$ cat config.mk
export PLATFORM = asap7
export DESIGN_NAME = reflet_bus_arbiter
export DESIGN_NICKNAME = d
export VERILOG_FILES = /design/src/rtl/reflet_bus_arbiter_pkg.sv /design/src/rtl/reflet_bus_arbiter.sv
export SDC_FILE = /design/constraint.sdc
export NUM_CORES = 1
export LEC_CHECK = 0
export BUFFER_PORTS_ARGS = -buffer_cell BUFx2_ASAP7_75t_R
export CAP_MARGIN = 30
export CORE_MARGIN = 0.75
export CORE_UTILIZATION = 43
export CORNER = TC
export CTS_BUF_LIST = BUFx16f_ASAP7_75t_R
export CTS_CLUSTER_DIAMETER = 10
export DETAILED_ROUTE_END_ITERATION = 12
export PLACE_DENSITY = 0.95
export SKIP_LAST_GASP = 1
export SYNTH_ARGS = -nofsm -noshare
export SYNTH_HDL_FRONTEND = slang
export SYNTH_SLANG_ARGS = --single-unit
$ cat constraint.sdc
# times in ps, capacitances in fF
create_clock -name clk -period 720 [get_ports clk]
set_input_delay 144 -clock clk [delete_from_list [all_inputs] [get_ports clk]]
set_output_delay 144 -clock clk [all_outputs]
set_load 2 [all_outputs]
$ cat src/rtl/reflet_bus_arbiter_pkg.sv
// Shared encodings and helpers for the two-master bus arbiter.
// Holds the FSM state and read-return owner encodings.
package reflet_bus_arbiter_pkg;

    typedef enum logic [1:0] {
        IDLE   = 2'd0,
        OWN0   = 2'd1,
        SWITCH = 2'd2,
        OWN1   = 2'd3
    } arb_state_t;

    typedef enum logic [1:0] {
        NONE = 2'd0,
        M0   = 2'd1,
        M1   = 2'd2
    } rd_owner_t;

    localparam logic [7:0] BURST_CNT_MAX = 8'd255;

    function automatic logic [7:0] sat_inc(input logic [7:0] value);
        return (value == BURST_CNT_MAX) ? value : value + 8'd1;
    endfunction

    // The master whose read is in flight is simply whoever owns the bus now.
    function automatic rd_owner_t owner_of(input arb_state_t state);
        case (state)
            OWN0:    return M0;
            OWN1:    return M1;
            default: return NONE;
        endcase
    endfunction

endpackage

$ cat src/rtl/reflet_bus_arbiter.sv
// Round-robin arbiter between the CPU (master 0) and DMA/loader (master 1)
// with bounded bursts, a one-cycle turnaround and registered read return.
module reflet_bus_arbiter
    import reflet_bus_arbiter_pkg::*;
#(
    parameter int wordsize  = 16,
    parameter int max_burst = 8
) (
    input  logic                clk,
    input  logic                reset,
    input  logic                m0_req,
    input  logic                m1_req,
    input  logic [wordsize-1:0] m0_addr,
    input  logic [wordsize-1:0] m1_addr,
    input  logic [wordsize-1:0] m0_data_out,
    input  logic [wordsize-1:0] m1_data_out,
    input  logic                m0_write_en,
    input  logic                m1_write_en,
    output logic                m0_grant,
    output logic                m1_grant,
    output logic [wordsize-1:0] m0_data_in,
    output logic [wordsize-1:0] m1_data_in,
    output logic [wordsize-1:0] bus_addr,
    output logic [wordsize-1:0] bus_data_out,
    output logic                bus_write_en,
    input  logic [wordsize-1:0] bus_data_in
);

    localparam logic [8:0] BURST_LIMIT = 9'(max_burst);

    arb_state_t state;
    arb_state_t state_next;
    rd_owner_t  rd_owner;
    logic       rr;
    logic       rr_next;
    logic [7:0] burst_cnt;
    logic [7:0] burst_cnt_next;
    logic       burst_done;

    // burst_cnt holds owned cycles minus one, so this is true in the last allowed cycle.
    assign burst_done = ({1'b0, burst_cnt} + 9'd1) >= BURST_LIMIT;

    always_comb begin
        state_next     = state;
        rr_next        = rr;
        burst_cnt_next = burst_cnt;
        case (state)
            IDLE: begin
                if (m0_req && (!m1_req || !rr)) begin
                    state_next     = OWN0;
                    burst_cnt_next = '0;
                end else if (m1_req) begin
                    state_next     = OWN1;
                    burst_cnt_next = '0;
                end
            end
            OWN0: begin
                if (!m0_req || (m1_req && burst_done)) begin
                    rr_next    = 1'b1;
                    state_next = m1_req ? SWITCH : IDLE;
                end else begin
                    burst_cnt_next = sat_inc(burst_cnt);
                end
            end
            OWN1: begin
                if (!m1_req || (m0_req && burst_done)) begin
                    rr_next    = 1'b0;
                    state_next = m0_req ? SWITCH : IDLE;
                end else begin
                    burst_cnt_next = sat_inc(burst_cnt);
                end
            end
            SWITCH: begin
                // rr already names the master that did not own before the turnaround.
                if (rr ? m1_req : m0_req) begin
                    state_next     = rr ? OWN1 : OWN0;
                    burst_cnt_next = '0;
                end else begin
                    state_next = IDLE;
                end
            end
            default: state_next = IDLE;
        endcase
    end

    always_ff @(posedge clk or posedge reset) begin
        if (reset) begin
            state     <= IDLE;
            rr        <= 1'b0;
            burst_cnt <= '0;
            m0_grant  <= 1'b0;
            m1_grant  <= 1'b0;
            rd_owner  <= NONE;
        end else begin
            state     <= state_next;
            rr        <= rr_next;
            burst_cnt <= burst_cnt_next;
            m0_grant  <= (state_next == OWN0);
            m1_grant  <= (state_next == OWN1);
            rd_owner  <= owner_of(state);
        end
    end

    // Grants are cleared asynchronously by reset, so gating on them drops writes at once.
    always_comb begin
        bus_addr     = '0;
        bus_data_out = '0;
        bus_write_en = 1'b0;
        if (m0_grant) begin
            bus_addr     = m0_addr;
            bus_data_out = m0_data_out;
            bus_write_en = m0_write_en;
        end else if (m1_grant) begin
            bus_addr     = m1_addr;
            bus_data_out = m1_data_out;
            bus_write_en = m1_write_en;
        end
    end

    always_comb begin
        m0_data_in = (rd_owner == M0) ? bus_data_in : '0;
        m1_data_in = (rd_owner == M1) ? bus_data_in : '0;
    end

endmodule

==> impl_metrics.tcl, run 1 <==
set metrics [dict create \
    globalRouteTotalUtil 0.119 \
    status "completed" \
    placementRows 25 \
    die_y_um 8.56 \
    top_level_ports 153 \
    fmaxAchievable_mhz 2320 \
    timing.max_slew.rel_slack 0.506 \
    routed_wirelength_um 734 \
    grt_max_degree 35 \
    total_switching_power_uw 107 \
    clock_tree.root_cell "BUFx16f_ASAP7_75t_R" \
    initial_core_util 0.453 \
    cts.sink_count 15 \
    quantity_of_i_o_buffers_inserted_on_ports 152 \
    critPathKind "flip-flop to primary output" \
    dr_pass1_iterations 4 \
    ys_warn_count 1 \
    clock_path_buffers 2 \
    async_set_or_reset_flop_fraction_in_the_synthesized_netlist 1.00 \
    area_growth_pct 60.8 \
    cts_inserted_buffers 3 \
    grt_overflow 0 \
    ys_types 29 \
    fp.dieW_um 8.56 \
    number_of_vias_per_cell 6.76 \
    power.share.sequential 0.187 \
    nNetsFinal 417 \
    reg2reg_depth 5 \
    detail_route.drc_violations 0 \
    totalNegativeSetupSlack_ps 0 \
    final-hold-violation-count 0 \
    dpl.hpwl_um 608 \
    first_global_vias 2347 \
    final_antenna_net_count 0 \
    power_leakage_nw 27.6 \
    synth-main-ff-cell "DFFASRHQNx1_ASAP7_75t_R" \
    syn-cell-area_um2 21.5 \
    cts.clk_slew.worst_paths_ps 9 \
    p_total_uw 238 \
    min_period_over_period 0.599 \
    clk_latency_worst_skew_pair_ps 36 \
    tightestPinTransition_ps 158 \
    final-max-slew-violation-count 0 \
    worstPathMaxFanout 17 \
    hold_buffer_count_at_cts 0 \
    drv_cap 0 \
    arrival_time_at_the_worst_endpoint_ps 287 \
    layout.cells.most_common_list "152 x BUFx2_ASAP7_75t_R, 39 x AND3x1_ASAP7_75t_R, 34 x AO22x1_ASAP7_75t_R, 18 x INVx1_ASAP7_75t_R" \
    cellInternalPower_uw 131 \
    cts_tree "done" \
    critical_path_required_ps 576 \
    num_vias 2570 \
    num_antenna_cells 0 \
    power.combinational.fraction 0.648 \
    share_of_cells_above_drive_strength_1 0.524 \
    flip_flop_and_latch_count_after_synthesis 15 \
    power_frac_clock 0.164 \
    mostFrequentLayoutCell "BUFx2_ASAP7_75t_R" \
    cts_htree_levels 1 \
    hold_critical_path_depth 1 \
    setup_repair_after_global_routing_missed_its_margin "no" \
    worstSetupStartpointType "flip-flop" \
    swShare 0.450 \
    post_dr_wirelength_cell_um 1.93 \
    gp_congestion 0.600 \
    floorplan_core_area_um2 47.4 \
    post_synth_inst_count 175 \
    grt_pass1_wl_mm 1.14 \
    dieArea_um2 73.3 \
    dr.first_iter.drc_count 45 \
    holdCritPathClass "flip-flop to flip-flop" \
    clock_skew_ps 1.40 \
    pwr_density_cell_nw_per_um2 6900 \
    power.ir.vdd_worst_v 0.00195 \
    synth.avg_cell_area_um2 0.123 \
    end_kind "primary output" \
    final_period_minus_worst_setup_slack_ps 431 \
    post_cts_resize_count 0 \
    synth.yosys.seq_area_share 0.265 \
    final-setup-viol-count 0 \
    postCtsSetupRepairBufs 0 \
]
## state kept, by name, indices dropped and copies added, names as in the netlist
register,count
rr,1
burst_cnt,8
state,2
rd_owner,2
m1_grant,1
m0_grant,1
## path summary, 6_finish.rpt
| path | slack (ps) | start | end |
|---|---|---|---|
| hold / removal | 64 | burst_cnt[7]$_DFFE_PP0P_ | burst_cnt[7]$_DFFE_PP0P_ |
| setup / recovery | 289 | rd_owner[0]$_DFF_PP0_ | m0_data_in[12] |
| hold reg to reg | 64 | burst_cnt[7]$_DFFE_PP0P_ | burst_cnt[7]$_DFFE_PP0P_ |
| min in group asynchronous | 137 | reset | burst_cnt[1]$_DFFE_PP0P_ |
| max in group asynchronous | 559 | reset | rd_owner[1]$_DFF_PP0_ |
| setup reg to reg | 376 | state[0]$_DFF_PP0_ | burst_cnt[7]$_DFFE_PP0P_ |
## routing by layer
metal	up-vias	global-route usage	wire length, um
M3	278	0.213	328
M1	958	-	-
M5	0	0.0726	68
M7	-	0	0
M4	91	0.0549	104
M6	0	0	0
M2	1243	0.247	233
## final cells by class
| class | instances | area (um2) |
|---|---|---|
| tap | 50 | 1.46 |
| multi-input combinational | 126 | 13.8 |
| clock buffer | 3 | 0.962 |
| tie | 15 | 0.656 |
| inverter | 18 | 0.802 |
| sequential | 15 | 5.69 |
| timing repair buffer | 152 | 11.1 |
| fill | 237 | 12.9 |
| clock inverter | 1 | 0.0437 |
## logic make-up after synthesis
logic type | after synthesis | synth area share
AOI/OAI and AO/OA | 59 | 0.355
and+or+nand+nor | 66 | 0.282
buffers and inverters | 33 | 0.0890
xor gates and xnor gates | 1 | 0.00747
other | 1 | 0.00204
DFF | 15 | 0.265
## synth_stat cells, types with 2 or more instances
cell,n,share of area
OAI21x1_ASAP7_75t_R,2,0.011
OR5x1_ASAP7_75t_R,3,0.016
AND4x1_ASAP7_75t_R,4,0.019
DFFASRHQNx1_ASAP7_75t_R,15,0.26
BUFx2_ASAP7_75t_R,14,0.048
AND3x1_ASAP7_75t_R,39,0.16
AO221x2_ASAP7_75t_R,3,0.022
AO22x1_ASAP7_75t_R,34,0.21
OA211x2_ASAP7_75t_R,2,0.011
INVx1_ASAP7_75t_R,17,0.035
NOR2x1_ASAP7_75t_R,8,0.033
AO21x1_ASAP7_75t_R,11,0.045
AO31x2_ASAP7_75t_R,2,0.022
AND5x1_ASAP7_75t_R,2,0.011
AND2x2_ASAP7_75t_R,4,0.016
OR2x2_ASAP7_75t_R,2,0.0082
## stage by stage
step	hold slack, ps	area, um2	setup slack [ps]	utilization	std cells
2_1_floorplan	60.4	22.1	382	-	189
3_3_place_gp	64.4	33.5	338	0.707	376
3_5_place_dp	64.7	33.5	332	0.707	376
4_1_cts	63.9	34.5	293	0.728	380
5_1_grt	66.3	34.5	281	0.728	380
6_report	64.0	34.5	289	0.728	380
## critical path, stage by stage, from the launching register on
cell and delay [ps]:
DFFASRHQNx1_ASAP7_75t_R 103, INVx1_ASAP7_75t_R 82, AND3x1_ASAP7_75t_R 42, BUFx2_ASAP7_75t_R 22
## power groups by stage
stage | Sequential, mW | Clock, mW | Combinational [mW]
floorplan | 0.0361 | 0 | 0.114
global placement | 0.0442 | 0 | 0.152
detailed placement | 0.0445 | 0 | 0.153
CTS | 0.0444 | 0.0394 | 0.154
global route | 0.0457 | 0.0403 | 0.161
finish | 0.0446 | 0.0392 | 0.154
Note: power is estimated with default switching activity, not from simulation.
==> inputs of run 2 (changes only) <==
ABC_AREA = 1   (was default)
CORE_UTILIZATION = 38   (was 43)
PLACE_DENSITY = 0.9   (was 0.95)
clock period = 360 ps   (was 720 ps; I/O delays follow)
==> impl_metrics.tcl, run 2 <==
set metrics [dict create \
    final-setup-viol-count 0 \
    final_antenna_net_count 0 \
    arrival_time_at_the_worst_endpoint_ps 251 \
    yosysTopAreaCellShare 0.236 \
    first_global_vias 2498 \
    final-hold-violation-count 0 \
    timing.final.ws_setup_ps 36.9 \
    crit_slowest_cell "NOR2x1_ASAP7_75t_R" \
    timing.max_slew.rel_slack 0.499 \
    ys_types 23 \
    quantity_of_i_o_buffers_inserted_on_ports 152 \
    post_synth_inst_count 209 \
    largest_register_ff_count 8 \
    globalRouteTotalUtil 0.0946 \
    power_leakage_nw 30.7 \
    number_of_vias_per_cell 6.02 \
    grt_overflow 0 \
    final-max-slew-violation-count 0 \
    largestRegisters "burst_cnt x8, rd_owner x2, state x2" \
    netlist_top_cells_count "36 x AND3x1_ASAP7_75t_R, 33 x AO22x1_ASAP7_75t_R, 33 x NAND2x1_ASAP7_75t_R, 24 x INVx1_ASAP7_75t_R, 15 x DFFASRHQNx1_ASAP7_75t_R" \
    totalNegativeSetupSlack_ps 0 \
    nNetsFinal 460 \
    cts.clk_slew.worst_paths_ps 9 \
    final_instance_area_um2 38.1 \
    min_period_over_period 0.898 \
    post_dp_cell_area_um2 37.1 \
    fmaxAchievable_mhz 3090 \
    yosys-top-cells-area "DFFASRHQNx1_ASAP7_75t_R 24%, AO22x1_ASAP7_75t_R 18%, AND3x1_ASAP7_75t_R 13%" \
    hold-worst-slack_ps 66.6 \
    final_period_minus_worst_setup_slack_ps 323 \
    timing.critical_path.max_delay_family "simple AND/OR/NAND/NOR gates" \
    seqCellArea_um2 5.69 \
    floorplan_core_area_um2 62.2 \
    post_cts_resize_count 0 \
    cell_by_cell_listing_of_the_critical_path "INVx1 > NOR2x1 > AO22x1 > BUFx2" \
    initial_core_util 0.388 \
    post_dr_wirelength_cell_um 1.69 \
    cts_inserted_buffers 3 \
    area_growth_pct 58.1 \
    synth_most_common_cell "AND3x1_ASAP7_75t_R" \
    detail_route.drc_violations 0 \
    crit_start "m0_grant$_DFF_PP0_" \
    holdCritPathClass "primary input to asynchronous set/reset pin" \
    cts.sink_count 15 \
    cts_tree "done" \
    synth.yosys.seq_area_share 0.236 \
    fill_cells 339 \
    top_level_ports 153 \
    die_y_um 9.46 \
    layout.cells.most_common_list "152 x BUFx2_ASAP7_75t_R, 36 x AND3x1_ASAP7_75t_R, 33 x NAND2x1_ASAP7_75t_R, 33 x AO22x1_ASAP7_75t_R, 25 x INVx1_ASAP7_75t_R" \
    num_antenna_cells 0 \
    pwr_density_cell_nw_per_um2 13900 \
    tightestPinTransition_ps 160 \
    num_vias 2594 \
    setup_repair_after_global_routing_missed_its_margin "no" \
    synth-main-ff-cell "DFFASRHQNx1_ASAP7_75t_R" \
    multi_input_comb_area_um2 16.2 \
    clk_latency_worst_skew_pair_ps 36 \
    worstSetupStartpointType "flip-flop" \
    dp.cells 427 \
    clock_skew_ps 1.77 \
    reg2reg_slack_ps 43 \
    clock_tree.root_cell "BUFx16f_ASAP7_75t_R" \
    syn-cell-area_um2 24.1 \
    p_total_uw 528 \
    gp_congestion 0.541 \
    end_kind "primary output" \
    dr.first_iter.drc_count 73 \
    postCtsSetupRepairBufs 0 \
    cp_num_buf_inv 2 \
    clock_path_buffers 2 \
    ys_warn_count 1 \
    reg2reg_depth 8 \
    routed_wirelength_um 729 \
    worstPathMaxFanout 33 \
    critPathKind "flip-flop to primary output" \
    synth.largest_area_cell "DFFASRHQNx1_ASAP7_75t_R" \
    grt_max_degree 35 \
    cts_htree_levels 1 \
    finish.utilization 0.612 \
    flip_flop_and_latch_count_after_synthesis 15 \
    dr_pass1_iterations 2 \
    share_of_cells_above_drive_strength_1 0.483 \
    reg2reg_to "burst_cnt[2]$_DFFE_PP0P_" \
    dpl.hpwl_um 609 \
    placementRows 29 \
    pre_cts_slack_ps 39.0 \
    layout.cells.non_filler 431 \
    synth.avg_cell_area_um2 0.115 \
    top_register "burst_cnt" \
    mostFrequentLayoutCell "BUFx2_ASAP7_75t_R" \
    worst_r2r_startpoint "state[0]$_DFF_PP0_" \
    status "completed" \
    path_depth 4 \
    async_set_or_reset_flop_fraction_in_the_synthesized_netlist 1.00 \
    grt_pass1_wl_mm 1.11 \
    drv_cap 0 \
    hold_buffer_count_at_cts 0 \
    dieArea_um2 89.5 \
    critical_path_required_ps 288 \
    fp.dieW_um 9.46 \
    power.ir.vdd_worst_v 0.00518 \
    cp_slowest_stage_delay_ps 62 \
]
[run 2: cell types whose count changed in the layout (fill, tap and decap cells not counted), moves of 3 or more]
| cell | before | now |
|---|---|---|
| NAND2x1_ASAP7_75t_R | 1 | 33 |
| AOI21x1_ASAP7_75t_R | 0 | 10 |
| INVx1_ASAP7_75t_R | 18 | 25 |
| NOR2x2_ASAP7_75t_R | 0 | 6 |
| AO21x1_ASAP7_75t_R | 11 | 6 |
| BUFx3_ASAP7_75t_R | 0 | 5 |
| OAI21x1_ASAP7_75t_R | 2 | 7 |
| AND4x1_ASAP7_75t_R | 4 | 0 |
| INVx2_ASAP7_75t_R | 1 | 5 |
| AND3x1_ASAP7_75t_R | 39 | 36 |
| AO221x2_ASAP7_75t_R | 3 | 0 |
| OR5x1_ASAP7_75t_R | 3 | 0 |
[run 2: routing by layer]
| layer | track usage | share of wire | up-vias | wire length [um] |
|---|---|---|---|---|
| M1 | - | - | 1029 | - |
| M2 | 0.186 | 0.30 | 1270 | 218 |
| M3 | 0.196 | 0.44 | 211 | 324 |
| M4 | 0.0463 | 0.16 | 84 | 116 |
| M5 | 0.0320 | 0.095 | 0 | 69 |
| M6 | 0 | 0 | 0 | 0 |
| M7 | 0 | 0 | - | 0 |
[run 2: where the power goes]
part | total, mW | internal [mW] | switching, mW
sequential | 0.0820 | 0.0624 | 0.0196
combinational | 0.368 | 0.156 | 0.211
clock | 0.0782 | 0.0581 | 0.0201
[run 2: final cells by class]
| type | instances | share of cell area |
|---|---|---|
| sequential | 15 | 0.149 |
| tap | 58 | 0.0444 |
| clock inverter | 1 | 0.00115 |
| clock buffer | 3 | 0.0253 |
| tie | 15 | 0.0172 |
| timing repair buffer | 157 | 0.303 |
| multi-input combinational | 153 | 0.425 |
| inverter | 29 | 0.0352 |
[run 2: worst register-to-register path: stages (launching register included)]
cell and delay (ps):
DFFASRHQNx1_ASAP7_75t_R 96, NAND2x1_ASAP7_75t_R 39, NOR2x1_ASAP7_75t_R 22, AO21x1_ASAP7_75t_R 27
AOI21x1_ASAP7_75t_R 21, INVx2_ASAP7_75t_R 11, AOI21x1_ASAP7_75t_R 45, NAND2x1_ASAP7_75t_R 22
NAND2x1_ASAP7_75t_R 14
[run 2: cell families after synthesis]
logic type             synth area share
AOI/OAI and AO/OA                 0.293
DFF                               0.236
other                           0.00182
buffers and inverters            0.0908
and+or+nand+nor                   0.378
[run 2: how the worst max path moves through the flow]
stage                               endpoint
floorplan           burst_cnt[0]$_DFFE_PP0P_
global placement    burst_cnt[1]$_DFFE_PP0P_
detailed placement  burst_cnt[7]$_DFFE_PP0P_
CTS                              bus_addr[2]
global route                     bus_addr[2]
finish                           bus_addr[2]
